--- src/rtl/hazard_pkg.sv ---
// Shared types and default sizing for the pipeline hazard controller.
package hazard_pkg;

    // Memory-side FSM: normal flow, waiting on a slow access, timed out.
    typedef enum logic [1:0] {
        ST_RUN      = 2'd0,
        ST_MEM_WAIT = 2'd1,
        ST_ERROR    = 2'd2
    } state_e;

    localparam int DEF_MEM_TIMEOUT = 255;
    localparam int DEF_CNT_W       = 32;

endpackage

--- src/rtl/hazard_cmp.sv ---
// One ID-stage source operand compared against the EXE and MEM destinations.
// With forwarding on, only a load in EXE can't be bypassed (load-use).
module hazard_cmp
    import hazard_pkg::*;
(
    input  logic [4:0] src_i,
    input  logic       check_en_i,
    input  logic [4:0] exe_dest_i,
    input  logic       exe_wb_en_i,
    input  logic       exe_mem_r_en_i,
    input  logic [4:0] mem_dest_i,
    input  logic       mem_wb_en_i,
    input  logic       fwd_en_i,
    output logic       hazard_o
);

    logic exe_match;
    logic mem_match;

    assign exe_match = (src_i == exe_dest_i) && exe_wb_en_i;
    assign mem_match = (src_i == mem_dest_i) && mem_wb_en_i;

    // Register 0 never carries a dependency.
    always_comb begin
        hazard_o = 1'b0;
        if (check_en_i && (src_i != 5'd0)) begin
            if (fwd_en_i) hazard_o = exe_match && exe_mem_r_en_i;
            else          hazard_o = exe_match || mem_match;
        end
    end

endmodule

--- src/rtl/hazard_ctrl.sv ---
// Pipeline hazard controller: RAW bubbles, branch flushes, memory-busy freezes
// with a timeout error state, and stall/flush performance counters.
// Priority of pipeline controls: memory freeze > branch flush > hazard bubble.
module hazard_ctrl
    import hazard_pkg::*;
#(
    parameter int MEM_TIMEOUT = DEF_MEM_TIMEOUT,
    parameter int CNT_W       = DEF_CNT_W
) (
    input  logic             clk,
    input  logic             rst,
    input  logic [4:0]       id_src1,
    input  logic [4:0]       id_src2,
    input  logic             id_two_src,
    input  logic [4:0]       exe_dest,
    input  logic             exe_wb_en,
    input  logic             exe_mem_r_en,
    input  logic [4:0]       mem_dest,
    input  logic             mem_wb_en,
    input  logic             mem_rw_en,
    input  logic             mem_ready,
    input  logic             br_taken,
    input  logic             fwd_en,
    output logic             freeze_front,
    output logic             freeze_all,
    output logic             flush_if_id,
    output logic             flush_id_exe,
    output logic             mem_err,
    output logic [CNT_W-1:0] stall_cnt,
    output logic [CNT_W-1:0] flush_cnt,
    output state_e           state_dbg
);

    localparam int WAIT_W = $clog2(MEM_TIMEOUT + 1);

    state_e             state_q, state_d;
    logic [WAIT_W-1:0]  wait_q, wait_d, wait_inc;
    logic [CNT_W-1:0]   stall_cnt_q, stall_cnt_d;
    logic [CNT_W-1:0]   flush_cnt_q, flush_cnt_d;
    logic               mem_busy;
    logic               haz1, haz2, hazard;

    hazard_cmp u_cmp_src1 (
        .src_i          (id_src1),
        .check_en_i     (1'b1),
        .exe_dest_i     (exe_dest),
        .exe_wb_en_i    (exe_wb_en),
        .exe_mem_r_en_i (exe_mem_r_en),
        .mem_dest_i     (mem_dest),
        .mem_wb_en_i    (mem_wb_en),
        .fwd_en_i       (fwd_en),
        .hazard_o       (haz1)
    );

    hazard_cmp u_cmp_src2 (
        .src_i          (id_src2),
        .check_en_i     (id_two_src),
        .exe_dest_i     (exe_dest),
        .exe_wb_en_i    (exe_wb_en),
        .exe_mem_r_en_i (exe_mem_r_en),
        .mem_dest_i     (mem_dest),
        .mem_wb_en_i    (mem_wb_en),
        .fwd_en_i       (fwd_en),
        .hazard_o       (haz2)
    );

    assign hazard   = haz1 | haz2;
    assign mem_busy = mem_rw_en & ~mem_ready;
    assign wait_inc = wait_q + WAIT_W'(1);

    // Next state: count consecutive busy cycles, trap in ERROR on timeout.
    always_comb begin
        state_d = state_q;
        wait_d  = wait_q;
        case (state_q)
            ST_RUN, ST_MEM_WAIT: begin
                if (mem_busy) begin
                    wait_d  = wait_inc;
                    state_d = (wait_inc >= WAIT_W'(MEM_TIMEOUT)) ? ST_ERROR : ST_MEM_WAIT;
                end else begin
                    wait_d  = '0;
                    state_d = ST_RUN;
                end
            end
            ST_ERROR: begin
                state_d = ST_ERROR;
            end
            default: begin
                state_d = ST_RUN;
                wait_d  = '0;
            end
        endcase
    end

    // Pipeline controls, all forced low while reset is held.
    always_comb begin
        freeze_all   = 1'b0;
        freeze_front = 1'b0;
        flush_if_id  = 1'b0;
        flush_id_exe = 1'b0;
        if (!rst) begin
            if (mem_busy || (state_q == ST_ERROR)) begin
                freeze_all   = 1'b1;
                freeze_front = 1'b1;
            end else if (br_taken) begin
                flush_if_id  = 1'b1;
                flush_id_exe = 1'b1;
            end else if (hazard) begin
                freeze_front = 1'b1;
                flush_id_exe = 1'b1;
            end
        end
    end

    // Counter next values; both wrap naturally at CNT_W bits.
    always_comb begin
        stall_cnt_d = stall_cnt_q + CNT_W'(freeze_front);
        flush_cnt_d = flush_cnt_q + CNT_W'(flush_if_id);
    end

    // State and counter registers with synchronous reset.
    always_ff @(posedge clk) begin
        if (rst) begin
            state_q     <= ST_RUN;
            wait_q      <= '0;
            stall_cnt_q <= '0;
            flush_cnt_q <= '0;
        end else begin
            state_q     <= state_d;
            wait_q      <= wait_d;
            stall_cnt_q <= stall_cnt_d;
            flush_cnt_q <= flush_cnt_d;
        end
    end

    assign mem_err   = (state_q == ST_ERROR);
    assign stall_cnt = stall_cnt_q;
    assign flush_cnt = flush_cnt_q;
    assign state_dbg = state_q;

endmodule

--- config.mk ---
export PLATFORM = asap7
export DESIGN_NAME = hazard_ctrl
export DESIGN_NICKNAME = d
export VERILOG_FILES = /design/src/rtl/hazard_pkg.sv /design/src/rtl/hazard_cmp.sv /design/src/rtl/hazard_ctrl.sv
export SDC_FILE = /design/constraint.sdc
export NUM_CORES = 1
export LEC_CHECK = 0
export BUFFER_PORTS_ARGS = -buffer_cell BUFx2_ASAP7_75t_R
export CELL_PAD_IN_SITES_DETAIL_PLACEMENT = 1
export CELL_PAD_IN_SITES_GLOBAL_PLACEMENT = 2
export CORE_MARGIN = 1.5
export CORE_UTILIZATION = 32
export CORNER = BC
export CTS_CLUSTER_DIAMETER = 30
export CTS_CLUSTER_SIZE = 24
export DETAILED_ROUTE_END_ITERATION = 8
export PLACE_DENSITY = 0.82
export SLEW_MARGIN = 10
export SYNTH_ARGS = -nofsm -noshare
export SYNTH_HDL_FRONTEND = slang
export SYNTH_SLANG_ARGS = --single-unit
--- constraint.sdc ---
# times in ps, capacitances in fF
create_clock -name clk -period 265 [get_ports clk]
set_input_delay 13.25 -clock clk [delete_from_list [all_inputs] [get_ports clk]]
set_output_delay 13.25 -clock clk [all_outputs]
set_load 2 [all_outputs]
; Word level (Yosys, flattened, before mapping)
; Index checks and enable logic that the tools add are counted.
[word_totals]
ff_bits = 74
input_bits = 30
out_inout_bits = 71
word_cells = 52
[classes]
addsub = 3
n_lt_le_gt_ge = 1
eq_ne = 6
n_mux = 21
bitwise = 3
n_reduce_logical = 14
[op_table]
columns = cell, count
row1 = 32-bit by 1-bit adder with 32-bit output, 2
row2 = 5-bit == test, 4
row3 = 1-bit two-way mux, 16
row4 = 8-bit case mux with 2 select lines, 1
row5 = 5-bit nonzero test, 2
row6 = "8-bit by 1-bit adder with 8-bit output, second input constant", 1
row7 = "8-bit greater-or-equal comparator, second input constant", 1
row8 = 8-bit two-way mux, 1
row9 = 1-bit logical AND, 7
row10 = 2-bit two-way mux, 2
row11 = 2-bit case mux with 2 select lines, 1
row12 = 1-bit logical OR, 3
row13 = "2-bit by 1-bit == test with 1-bit output, second input constant", 1
row14 = "2-bit == test, second input constant", 1
row15 = 2-bit logical NOT, 1
row16 = 2-bit OR reduction, 1
row17 = 1-bit bitwise AND, 1
row18 = 1-bit inverter, 1
row19 = 1-bit bitwise OR, 1

; Logic depth before layout (Yosys ltp)
; Gate-level depths: netlist of run 1.
[depth]
word_depth = 11
mapped_depth = 10
depth_no_buf = 8

; By module
; From an unflattened synthesis of run 1, not the netlist that was laid out.
[hier_totals]
cells_unflattened = 557
area_unflattened_um2 = 66.951
[modules_own_cells]
columns = mod, instances, cells_each, area_each_um2, seq_area_each_um2
row1 = hazard_ctrl, 1, 513, 61.790, 21.578
row2 = hazard_cmp, 2, 22, 2.581, 0.000

; Least setup slack after synthesis of run 1
; No wires, ideal clock.
[synth_path]
kind = register -> register
from = reg state_q[1], in the netlist state_dbg[1]
to = reg flush_cnt_q[23], in the netlist flush_cnt[23]
setup_ps = 15.2
t_arrival_ps = 245.4
t_required_ps = 249.8
slack_ps = 4.4
path_stages_with_launch = 10
n_path_buf = 2
period_less_slack_ps = 260.6
path_cell_list = DFFHQNx1 -> INVx3 -> AO22x2 -> BUFx6f -> OR5x1 -> OR5x1 -> OR5x1 -> BUFx6f -> OAI21x1 -> AND3x2
[synth_between]
elab_chain_len = 5
[synth_rtl]
columns = item, line_no
row1 = start: declaration, hazard_ctrl.sv:36  ; state_e state_q, state_d;
row2 = start signal: assignment, hazard_ctrl.sv:129  ; state_q <= state_d;
row3 = 2-bit == test, hazard_ctrl.sv:102  ; if (mem_busy || (state_q == ST_ERROR)) begin
row4 = 1-bit logical OR, hazard_ctrl.sv:102
row5 = 1-bit two-way mux, hazard_ctrl.sv:102
row6 = 1-bit two-way mux, hazard_ctrl.sv:101  ; if (!rst) begin
row7 = 32-bit by 1-bit adder with 32-bit output, hazard_ctrl.sv:118  ; flush_cnt_d = flush_cnt_q + CNT_W'(flush_if_id);
row8 = end signal: assignment, hazard_ctrl.sv:132  ; flush_cnt_q <= flush_cnt_d;
row9 = end: declaration, hazard_ctrl.sv:39  ; logic [CNT_W-1:0] flush_cnt_q, flush_cnt_d;
; Every way passes these cells.
; A chain may end at the register's enable or synchronous reset.

; Worst setup path after layout of run 1
[layout_path]
from = reg stall_cnt_q[7], in the netlist stall_cnt[7]
to = reg stall_cnt_q[27], in the netlist stall_cnt[27]
[layout_between]
elab_chain_len = 1
[layout_rtl]
columns = item, line_no
row1 = start: declaration, hazard_ctrl.sv:38  ; logic [CNT_W-1:0] stall_cnt_q, stall_cnt_d;
row2 = start signal: assignment, hazard_ctrl.sv:131  ; stall_cnt_q <= stall_cnt_d;
row3 = 32-bit by 1-bit adder with 32-bit output, hazard_ctrl.sv:117  ; stall_cnt_d = stall_cnt_q + CNT_W'(freeze_front);
; Every way passes these cells.

==> out/metrics.cfg, run 1 <==
[finish]
antenna_cells = 0
drive_gt1_share_pct = 39.55
area.growth.synth_to_final_pct = 20.20
nNetsFinal = 642

[synthesis]
async_reset_ff_share_pct = 0
yosys_warnings = 1
synth_cells = 503
ys_types = 34
synth.most_common_cell = INVx1
ys_seq_area_share_pct = 34.43
synth_ff_type = DFFHQNx1
synthTopCellsByArea = DFFHQNx1, XNOR2x2, OR4x1
synth_common_cells = INVx1, DFFHQNx1, OR3x1, OR4x1, XNOR2x2
syn_area_per_cell_um2 = 0.1246
synth_top_area_share_pct = 34.43
yosysTopAreaCell = DFFHQNx1
synth_area_um2 = 62.67
syn-num-nets = 533
ys_ff_latch = 74

[worst_setup_path]
startpoint = stall_cnt[7]
rrSetupSlack_ps = 13
worst-path-buf-inv = 0
r2r_cells = 6
end_kind = flop
slowest_stage = DFFHQNx1
cp_slowest_stage_delay_ps = 46
crit_chain = OR4x1, OR5x1, OR4x1, OR5x1, OR3x1, AOI21x1
regToRegStartpoint = stall_cnt[7]
cpLargestDelayFamily = simple AND/OR/NAND/NOR gates
cp.required_ps = 300
cp-start-kind = flop
crit_fanout = 6
critPathArrivalTime_ps = 287
reg2reg_to = stall_cnt[27]
setup.worst_path.class = reg2reg

[power_and_ir_drop]
swShare_pct = 22.20
power.density_nw_per_um2 = 11780
clockPowerShare_pct = 43.9
p_switching_uw = 197.0
p_seq_share_pct = 47.6
ir_worst_vdd_uv = 2479
p_leak_nw = 49.16
pwr-share-comb_pct = 8.5
finalPower_uw = 887.5
p_int_uw = 690.4

[placed_design]
globalplace.congestion = 0.5365
place.port_buffers = 100
dp_hpwl_um = 1245

[min_path]
hp-class = in2reg
whs_endpoint = wait_q[0]
worstHoldStart = mem_rw_en
min_delay_path_depth = 4

[drt]
dr_wl_m3_um = 735
wire_per_inst_um = 2.159
m2_length_um = 636
drtIter0Drc = 72
routed_wirelength_um = 1552
vias_per_cell = 6.821
ant_nets = 0
drc = 0
highest_layer = M5
dr_wl_m4_um = 131
drtPass1Iterations = 3
vias = 4904

[timing]
maxSlewViolCount = 0
max-slew-margin-rel_pct = 68.34
timing.final.crit_share_pct = 95.08
finalSetupViolations = 0
finalHoldViolCount = 0
fin_tns_setup_ps = 0
period_needed_ps = 252.0
max_freq_ghz = 3.969
tightest_slew_ps = 101.3
rsz0062_at_grt = no
skew_ps = 2.696

[die]
row_count = 51
ios = 101
core_um2 = 191.8
dieArea_um2 = 288.8
die_width_um = 16.99
die-height_um = 16.99
start_util_pct = 32.66

[clock_network]
cts-root-buf = BUFx4
cts_buffer_depth = 2
clk_latency_ps = 48
cts_setup_buffers = 0
htree_levels = 3
numCtsBuffers = 9
path_clk_slew_ps = 18
cts_hold_buf = 0
cts_resized = 1
cts_tree = done
cts_sinks = 74

[grt]
grt_usage_pct = 6.580
grt_pass1_vias = 4976
grt_pass1_wl_um = 2459
grt_max_degree = 55
overflow = 0

[run]
cap_viol_max_count = 0

[status]
status = complete, no violations

## power groups by stage
stage / Combinational [mW] / Clock [mW] / Sequential (mW)
finish: 0.0752 / 0.390 / 0.423
global route: 0.0787 / 0.405 / 0.422
CTS: 0.0760 / 0.394 / 0.423
detailed placement: 0.0757 / 0 / 0.439
global placement: 0.0749 / 0 / 0.439
floorplan: 0.0542 / 0 / 0.439
## sequential cells by signal, indices dropped and copies added (netlist names)
signal,flops
flush_cnt,32
wait_q,8
stall_cnt,32
state_dbg,2
## kinds of logic (layout without fill, tap and decap cells)
group                  count (synthesis)  count (layout)  share of synthesized area, %
AND/OR/NAND/NOR                      214             214                         32.53
buffers and inverters                 97             211                         7.887
AO/OA/AOI/OAI                         82              82                         15.91
flip-flops                            74              74                         34.43
XOR/XNOR                              36              36                         9.237
## metal layers
layer | track usage, % | vias up
M5 | 2.008 | 0
M2 | 14.02 | 2660
M3 | 13.27 | 214
M1 | - | 1969
M6 | 0 | 0
M4 | 2.740 | 61
M7 | 0 | -
## worst min-delay path, delay by kind of cell
family / cells / cell delay [ps]
simple gates: 2 / 25
compound gates: 1 / 12
buf+inv: 1 / 12
## stage by stage
step	util, %	hold WS (ps)	cells	setup WS, ps	cell area (um2)
6_report	39.26	2.311	719	13.05	75.32
5_1_grt	39.26	0.9418	719	3.699	75.32
4_1_cts	39.26	0.1580	719	10.94	75.32
3_5_place_dp	38.00	41.49	703	14.27	72.90
3_3_place_gp	38.00	40.86	703	17.79	72.90
2_1_floorplan	-	37.26	503	4.424	62.66
## how the worst max path moves through the flow
stage / cells after the start / slack [ps] / to
after floorplan: 9 / 4 / flush_cnt[23]
after global placement: 7 / 18 / flush_cnt[23]
after detailed placement: 7 / 14 / flush_cnt[27]
after CTS: 8 / 11 / freeze_front
after global routing: 8 / 4 / freeze_front
final: 6 / 13 / stall_cnt[27]
## cells in the final DEF, fill, tap and decap left out, types with 2 or more instances in the layout
master / netlist / final
BUFx3: 1 / 14
AND5x1: 3 / 3
OA31x2: 4 / 4
OR5x1: 21 / 21
NOR3x1: 3 / 3
OA21x2: 15 / 15
BUFx2: 14 / 101
NAND2x1: 14 / 14
OR3x1: 38 / 38
DFFHQNx1: 74 / 74
BUFx4: 0 / 9
OR4x1: 38 / 38
INVx1: 78 / 77
NOR2x1: 15 / 15
BUFx4f: 0 / 2
INVx2: 1 / 2
AOI21x1: 13 / 13
OAI21x1: 22 / 22
AND3x2: 3 / 3
AO21x1: 13 / 13
XNOR2x2: 33 / 33
INVx3: 1 / 2
BUFx24: 0 / 2
AND2x2: 21 / 21
AO32x1: 3 / 3
XOR2x2: 2 / 2
OA211x2: 5 / 5
OR2x2: 22 / 22
AO31x2: 4 / 4
AND4x1: 5 / 5
AND3x1: 30 / 30
## layout make-up
class | instances | area, um2
Fill cell | 1229 | 116.5
Multi-Input combinational cell | 332 | 36.14
Sequential cell | 74 | 21.58
Timing Repair Buffer | 115 | 8.661
Inverter | 80 | 3.558
Tap cell | 102 | 2.974
Clock buffer | 15 | 2.333
Clock inverter | 1 | 0.07290
(Power assumes the default switching activity.)
==> inputs of run 2 (changes only) <==
--- a/config.mk
+++ b/config.mk
@@ -8,13 +8,14 @@
 export BUFFER_PORTS_ARGS = -buffer_cell BUFx2_ASAP7_75t_R
 export CELL_PAD_IN_SITES_DETAIL_PLACEMENT = 1
 export CELL_PAD_IN_SITES_GLOBAL_PLACEMENT = 2
-export CORE_MARGIN = 1.5
-export CORE_UTILIZATION = 32
+export CORE_MARGIN = 1
+export CORE_UTILIZATION = 35
 export CORNER = BC
 export CTS_CLUSTER_DIAMETER = 30
 export CTS_CLUSTER_SIZE = 24
 export DETAILED_ROUTE_END_ITERATION = 8
-export PLACE_DENSITY = 0.82
+export MAX_ROUTING_LAYER = M5
+export PLACE_DENSITY = 0.85
 export SLEW_MARGIN = 10
 export SYNTH_ARGS = -nofsm -noshare
 export SYNTH_HDL_FRONTEND = slang
==> constraint.sdc (replaced) <==
# times in ps, capacitances in fF
create_clock -name clk -period 280 [get_ports clk]
set_input_delay 14 -clock clk [delete_from_list [all_inputs] [get_ports clk]]
set_output_delay 14 -clock clk [all_outputs]
set_load 2 [all_outputs]
==> run 2 against run 1 <==
Compared with the run above:
- cell area decreased by 2.3%
- final cell count down 1.7%
- power shrank 19%
- sequential power shrank 5.4%
- clock-buffer cell count fell by 3
- critical endpoint is now freeze_front
- largest cell class unchanged
==> out/metrics.cfg, run 2 (synthesized netlist as in run 1, its figures left out) <==
[placed_design]
place.port_buffers = 100  ; unchanged
postPlaceCellArea_um2 = 72.08  ; -1.1%
globalplace.congestion = 0.5952  ; +11%
dp_hpwl_um = 1166  ; -6.3%

[drt]
dr_wl_m4_um = 112  ; -15%
dr_wl_m3_um = 691  ; -6.0%
drtPass1Iterations = 4  ; +1
vias_per_cell = 6.851  ; +0.45%
routed_wirelength_um = 1477  ; -4.8%
wire_per_inst_um = 2.089  ; -3.2%
drc = 0  ; unchanged
ant_nets = 0  ; unchanged
m2_length_um = 618  ; -2.8%
drtIter0Drc = 112  ; +56%
vias = 4844  ; -1.2%
highest_layer = M5

[die]
ios = 101  ; unchanged
dieArea_um2 = 236.5  ; -18%
die_width_um = 15.38  ; -9.5%
core_um2 = 176.5  ; -8.0%
row_count = 49  ; -3.9%
die-height_um = 15.38  ; -9.5%
start_util_pct = 35.51  ; +2.8 points

[power_and_ir_drop]
ir_worst_vdd_uv = 2108  ; -15%
power.density_nw_per_um2 = 9825  ; -17%
p_leak_nw = 46.99  ; -4.4%
clockPowerShare_pct = 34.9  ; -9.0 points
p_int_uw = 537.2  ; -22%
finalPower_uw = 723.1  ; -19%
p_switching_uw = 185.9  ; -5.7%
p_seq_share_pct = 55.3  ; +7.7 points
pwr-share-comb_pct = 9.8  ; +1.3 points
swShare_pct = 25.70  ; +3.5 points

[clock_network]
htree_levels = 3  ; unchanged
path_clk_slew_ps = 17  ; about the same
cts_hold_buf = 0  ; unchanged
clk_latency_ps = 48  ; about the same
cts_buffer_depth = 2  ; unchanged
cts_tree = done
cts_sinks = 74  ; unchanged
cts_setup_buffers = 0  ; unchanged
cts-root-buf = BUFx4
numCtsBuffers = 9  ; unchanged

[finish]
final_common_cell = BUFx2
area.growth.synth_to_final_pct = 17.45
stdcell_area_um2 = 73.60  ; -2.3%
drive_gt1_share_pct = 38.75  ; -0.79 points
antenna_cells = 0  ; unchanged
final_cell_mix = BUFx2, INVx1, DFFHQNx1, OR4x1, OR3x1
multi_input_area_um2 = 36.14  ; unchanged
seq_area_um2 = 21.58  ; unchanged
nNetsFinal = 634  ; -1.2%
nFillCells = 1168  ; -5.0%

[timing]
rsz0062_at_grt = no
fin_tns_setup_ps = 0  ; unchanged
finalHoldViolCount = 0  ; unchanged
finalSetupViolations = 0  ; unchanged
max-slew-margin-rel_pct = 66.36  ; -2.0 points
whs_ps = 4.607  ; +2.296 ps
skew_ps = 3.470  ; +0.7732 ps
maxSlewViolCount = 0  ; unchanged
tightest_slew_ps = 107.6  ; +6.326 ps
period_needed_ps = 263.8
max_freq_ghz = 3.791
timing.final.crit_share_pct = 94.22

[worst_setup_path]
r2r_cells = 6  ; unchanged
crit_fanout = 10  ; +4
regToRegStartpoint = stall_cnt[6]
end_kind = output port
cpMostUsedCell = AND2x2
critPathArrivalTime_ps = 250  ; -37 ps
crit_chain = INVx3, AO22x2, AND2x2, AOI21x1, AND2x2, INVx2, BUFx2
cp.required_ps = 266  ; -34 ps
slowest_stage = DFFHQNx1
cp_slowest_stage_delay_ps = 48  ; +2 ps
cp-start-kind = flop
reg2reg_to = stall_cnt[27]
rrSetupSlack_ps = 21  ; +8 ps
setup.worst_path.class = reg2out

[run]
cap_viol_max_count = 0  ; unchanged

[status]
status = complete, no violations

[min_path]
worstHoldStart = mem_rw_en
hp-class = in2reg
whs_endpoint = wait_q[0]
min_delay_path_depth = 4  ; unchanged

[grt]
grt_max_degree = 54  ; -1.8%
overflow = 0  ; unchanged
grt_pass1_wl_um = 2310  ; -6.1%
grt_usage_pct = 9.982  ; +3.4 points
grt_pass1_vias = 4787  ; -3.8%

run 2: final cells by class:
| cell class | count | area share (%) |
|---|---|---|
| Timing Repair Buffer | 107 | 10.82 |
| Inverter | 80 | 4.834 |
| Multi-Input combinational cell | 332 | 49.11 |
| Clock inverter | 4 | 0.4358 |
| Sequential cell | 74 | 29.32 |
| Tap cell | 98 | 3.883 |
| Clock buffer | 12 | 1.605 |
run 2: worst max-delay path, delay by kind of cell (launching register included):
| kind | cells | cell delay, ps |
|---|---|---|
| AO/OA/AOI/OAI | 2 | 41 |
| buffers and inverters | 3 | 55 |
| AND/OR/NAND/NOR | 2 | 53 |
| flip-flops | 1 | 48 |
run 2: layer usage:
layer,track usage [%],up-vias
M2,17.43,2620
M5,2.817,0
M3,14.69,212
M4,2.573,59
M6,-,0
M1,-,1953
M7,-,-
run 2: how the worst max path moves through the flow:
stage                 start            end  slack [ps]  depth (start not counted)
4_1_cts        state_dbg[1]   freeze_front          15                          7
3_3_place_gp   state_dbg[1]  flush_cnt[23]          23                          7
5_1_grt        state_dbg[1]   freeze_front           5                          7
6_report       state_dbg[1]   freeze_front          16                          7
2_1_floorplan  state_dbg[1]  flush_cnt[23]          19                          9
3_5_place_dp   state_dbg[1]  flush_cnt[26]          18                          7
run 2: power by group through the flow:
| stage | clock network [mW] | registers [mW] | logic [mW] |
|---|---|---|---|
| after floorplan | 0 | 0.415 | 0.0513 |
| after CTS | 0.257 | 0.400 | 0.0712 |
| after global placement | 0 | 0.415 | 0.0704 |
| after global routing | 0.268 | 0.400 | 0.0739 |
| final | 0.253 | 0.400 | 0.0706 |
| after detailed placement | 0 | 0.415 | 0.0710 |
run 2: per-stage QoR:
step | instances | util [%] | worst slack, ps
after floorplan | 503 | - | 19.42
after global placement | 691 | 40.85 | 22.53
after detailed placement | 691 | 40.85 | 17.61
after CTS | 707 | 41.71 | 15.05
after global routing | 707 | 41.71 | 4.965
final | 707 | 41.71 | 16.19
run 2: what timing repair did:
| action | in CTS | in global routing |
|---|---|---|
| gates resized for setup | 1 | 0 |
| endpoints found under the setup margin | 1 | 0 |
| hold endpoints to repair | 0 | 0 |
==> inputs of run 3 (changes only) <==
--- a/config.mk
+++ b/config.mk
@@ -5,6 +5,7 @@
 export SDC_FILE = /design/constraint.sdc
 export NUM_CORES = 1
 export LEC_CHECK = 0
+export ABC_CLOCK_PERIOD_IN_PS = 280
 export BUFFER_PORTS_ARGS = -buffer_cell BUFx2_ASAP7_75t_R
 export CELL_PAD_IN_SITES_DETAIL_PLACEMENT = 1
 export CELL_PAD_IN_SITES_GLOBAL_PLACEMENT = 2
@@ -14,6 +15,7 @@
 export CTS_CLUSTER_DIAMETER = 30
 export CTS_CLUSTER_SIZE = 24
 export DETAILED_ROUTE_END_ITERATION = 8
+export HOLD_SLACK_MARGIN = 15.0
 export MAX_ROUTING_LAYER = M5
 export PLACE_DENSITY = 0.85
 export SLEW_MARGIN = 10
==> run 3 against run 2 <==
Compared with the run above:
- fmax grew 0.23%
- cell area up 0.59%
- critical path depth is the same
- worst hold slack better by 14 ps
- via count grew 1.1%
- clock skew fell by 0.14 ps
- clock-buffer cell count is the same
- power increased by 0.34%
- final cell count is 0.85% higher
- utilization rose by 0.25 points
- worst setup slack improved by 0.60 ps
- flip-flop and latch count did not move
- largest cell class unchanged
==> out/metrics.cfg, run 3 (synthesized netlist as in run 1, its figures left out) <==
[grt]
grt_pass1_vias = 4807  ; +0.42%
use_m2_pct = 17.54  ; +0.11 points
grt_usage_pct = 10.01  ; +0.031 points
grt_pass1_wl_um = 2318  ; +0.35%
overflow = 0  ; unchanged
grt_busiest_layer = M2
grtUsagem3_pct = 14.81  ; +0.12 points
grt_max_degree = 54  ; unchanged
gr-usage-m4_pct = 2.437  ; -0.14 points

[clock_network]
htree_levels = 3  ; unchanged
path_clk_slew_ps = 18  ; about the same
cts-root-buf = BUFx4
cts_setup_buffers = 0  ; unchanged
cts_buffer_depth = 2  ; unchanged
cts_tree = done
numCtsBuffers = 9  ; unchanged
clk_latency_ps = 48  ; about the same
cts_sinks = 74  ; unchanged

[timing]
max-slew-margin-rel_pct = 66.82  ; +0.45 points
finalSetupViolations = 0  ; unchanged
fin_tns_setup_ps = 0  ; unchanged
max_freq_ghz = 3.799  ; +0.23%
whs_ps = 18.33  ; +13.72 ps
tightest_slew_ps = 106.2  ; -1.446 ps
period_needed_ps = 263.2  ; -0.5954 ps
setup_ws_ps = 16.78  ; +0.5954 ps
timing.final.crit_share_pct = 94.01  ; -0.21 points
maxSlewViolCount = 0  ; unchanged
skew_ps = 3.325  ; -0.1450 ps
finalHoldViolCount = 0  ; unchanged
rsz0062_at_grt = no

[power_and_ir_drop]
clockPowerShare_pct = 34.9  ; about the same
ir_worst_vdd_uv = 2113  ; +0.21%
finalPower_uw = 725.6  ; +0.34%
p_leak_nw = 47.25  ; +0.56%
p_switching_uw = 186.9  ; +0.56%
power.density_nw_per_um2 = 9800  ; -0.25%
pwr-share-comb_pct = 10.0  ; +0.2 points
p_int_uw = 538.6  ; +0.26%
swShare_pct = 25.76  ; +0.056 points
p_seq_share_pct = 55.1  ; -0.2 points

[drt]
drtIter0Drc = 103  ; -8.0%
vias_per_cell = 6.867  ; +0.22%
routed_wirelength_um = 1477  ; unchanged
ant_nets = 0  ; unchanged
vias = 4896  ; +1.1%
wire_per_inst_um = 2.072  ; -0.84%
drtPass1Iterations = 3  ; -1
drc = 0  ; unchanged

[worst_setup_path]
critPathArrivalTime_ps = 249  ; about the same
end_kind = output port
cp-start-kind = flop
cp.required_ps = 266  ; about the same
crit_fanout = 10  ; unchanged
setup.worst_path.class = reg2out

[placed_design]
dp_hpwl_um = 1166  ; unchanged
place.port_buffers = 100  ; unchanged
globalplace.congestion = 0.5952  ; unchanged
pre_cts_ws_ps = 17.61  ; unchanged

[die]
row_count = 49  ; unchanged
die-height_um = 15.38  ; unchanged
die_width_um = 15.38  ; unchanged
core_um2 = 176.5  ; unchanged
start_util_pct = 35.51  ; unchanged
ios = 101  ; unchanged
dieArea_um2 = 236.5  ; unchanged

[status]
status = complete, no violations

[finish]
nNetsFinal = 640  ; +0.95%
final_cell_mix = BUFx2, INVx1, DFFHQNx1, OR4x1, OR3x1
area.growth.synth_to_final_pct = 18.15
drive_gt1_share_pct = 39.35  ; +0.60 points
final_common_cell = BUFx2
antenna_cells = 0  ; unchanged
fin_util_pct = 41.96  ; +0.25 points

[min_path]
hp-class = in2reg

[run]
cap_viol_max_count = 0  ; unchanged

-- run 3: path summary, 6_finish.rpt --
path	from	to	slack, ps	cells after the start
hold / removal	mem_rw_en	state_dbg[0]	18	4
setup / recovery	state_dbg[1]	freeze_front	17	7
setup reg to reg	state_dbg[1]	flush_cnt[26]	21	7
hold reg to reg	wait_q[6]	wait_q[6]	43	1
-- run 3: critical path, stage by stage (launching register included) --
cell	delay [ps]
DFFHQNx1	48
INVx3	9
AO22x2	27
AND2x2	20
AOI21x1	14
AND2x2	32
INVx2	23
BUFx2	23
-- run 3: final cells by class --
type	instances	area, um2
Tap cell	98	2.858
Fill cell	1169	102.4
Clock inverter	4	0.3208
Clock buffer	12	1.181
Multi-Input combinational cell	332	36.14
Sequential cell	74	21.58
Timing Repair Buffer	113	8.398
Inverter	80	3.558
-- run 3: through the flow --
step,area (um2),std cells
floorplan,62.66,503
global placement,72.08,691
detailed placement,72.08,691
CTS,74.04,713
global route,74.04,713
finish,74.04,713
-- run 3: what timing repair did --
| item | in CTS | in global routing |
|---|---|---|
| hold buffers | 6 | 0 |
| endpoints found under the setup margin | 1 | 0 |
| gates resized for setup | 1 | 0 |
| hold endpoints to repair | 15 | 0 |
-- run 3: power groups by stage --
stage / logic, mW / registers [mW] / clock network, mW
after floorplan: 0.0513 / 0.415 / 0
after global placement: 0.0704 / 0.415 / 0
after detailed placement: 0.0710 / 0.415 / 0
after CTS: 0.0731 / 0.400 / 0.257
after global routing: 0.0759 / 0.400 / 0.268
final: 0.0723 / 0.400 / 0.253
-- run 3: routing by layer --
| metal | share of wire, % | wire length [um] | vias up |
|---|---|---|---|
| M1 | - | - | 1965 |
| M2 | 42 | 617 | 2661 |
| M3 | 47 | 695 | 212 |
| M4 | 7.4 | 110 | 58 |
| M5 | 3.7 | 55 | 0 |
| M6 | 0 | 0 | 0 |
| M7 | 0 | 0 | - |
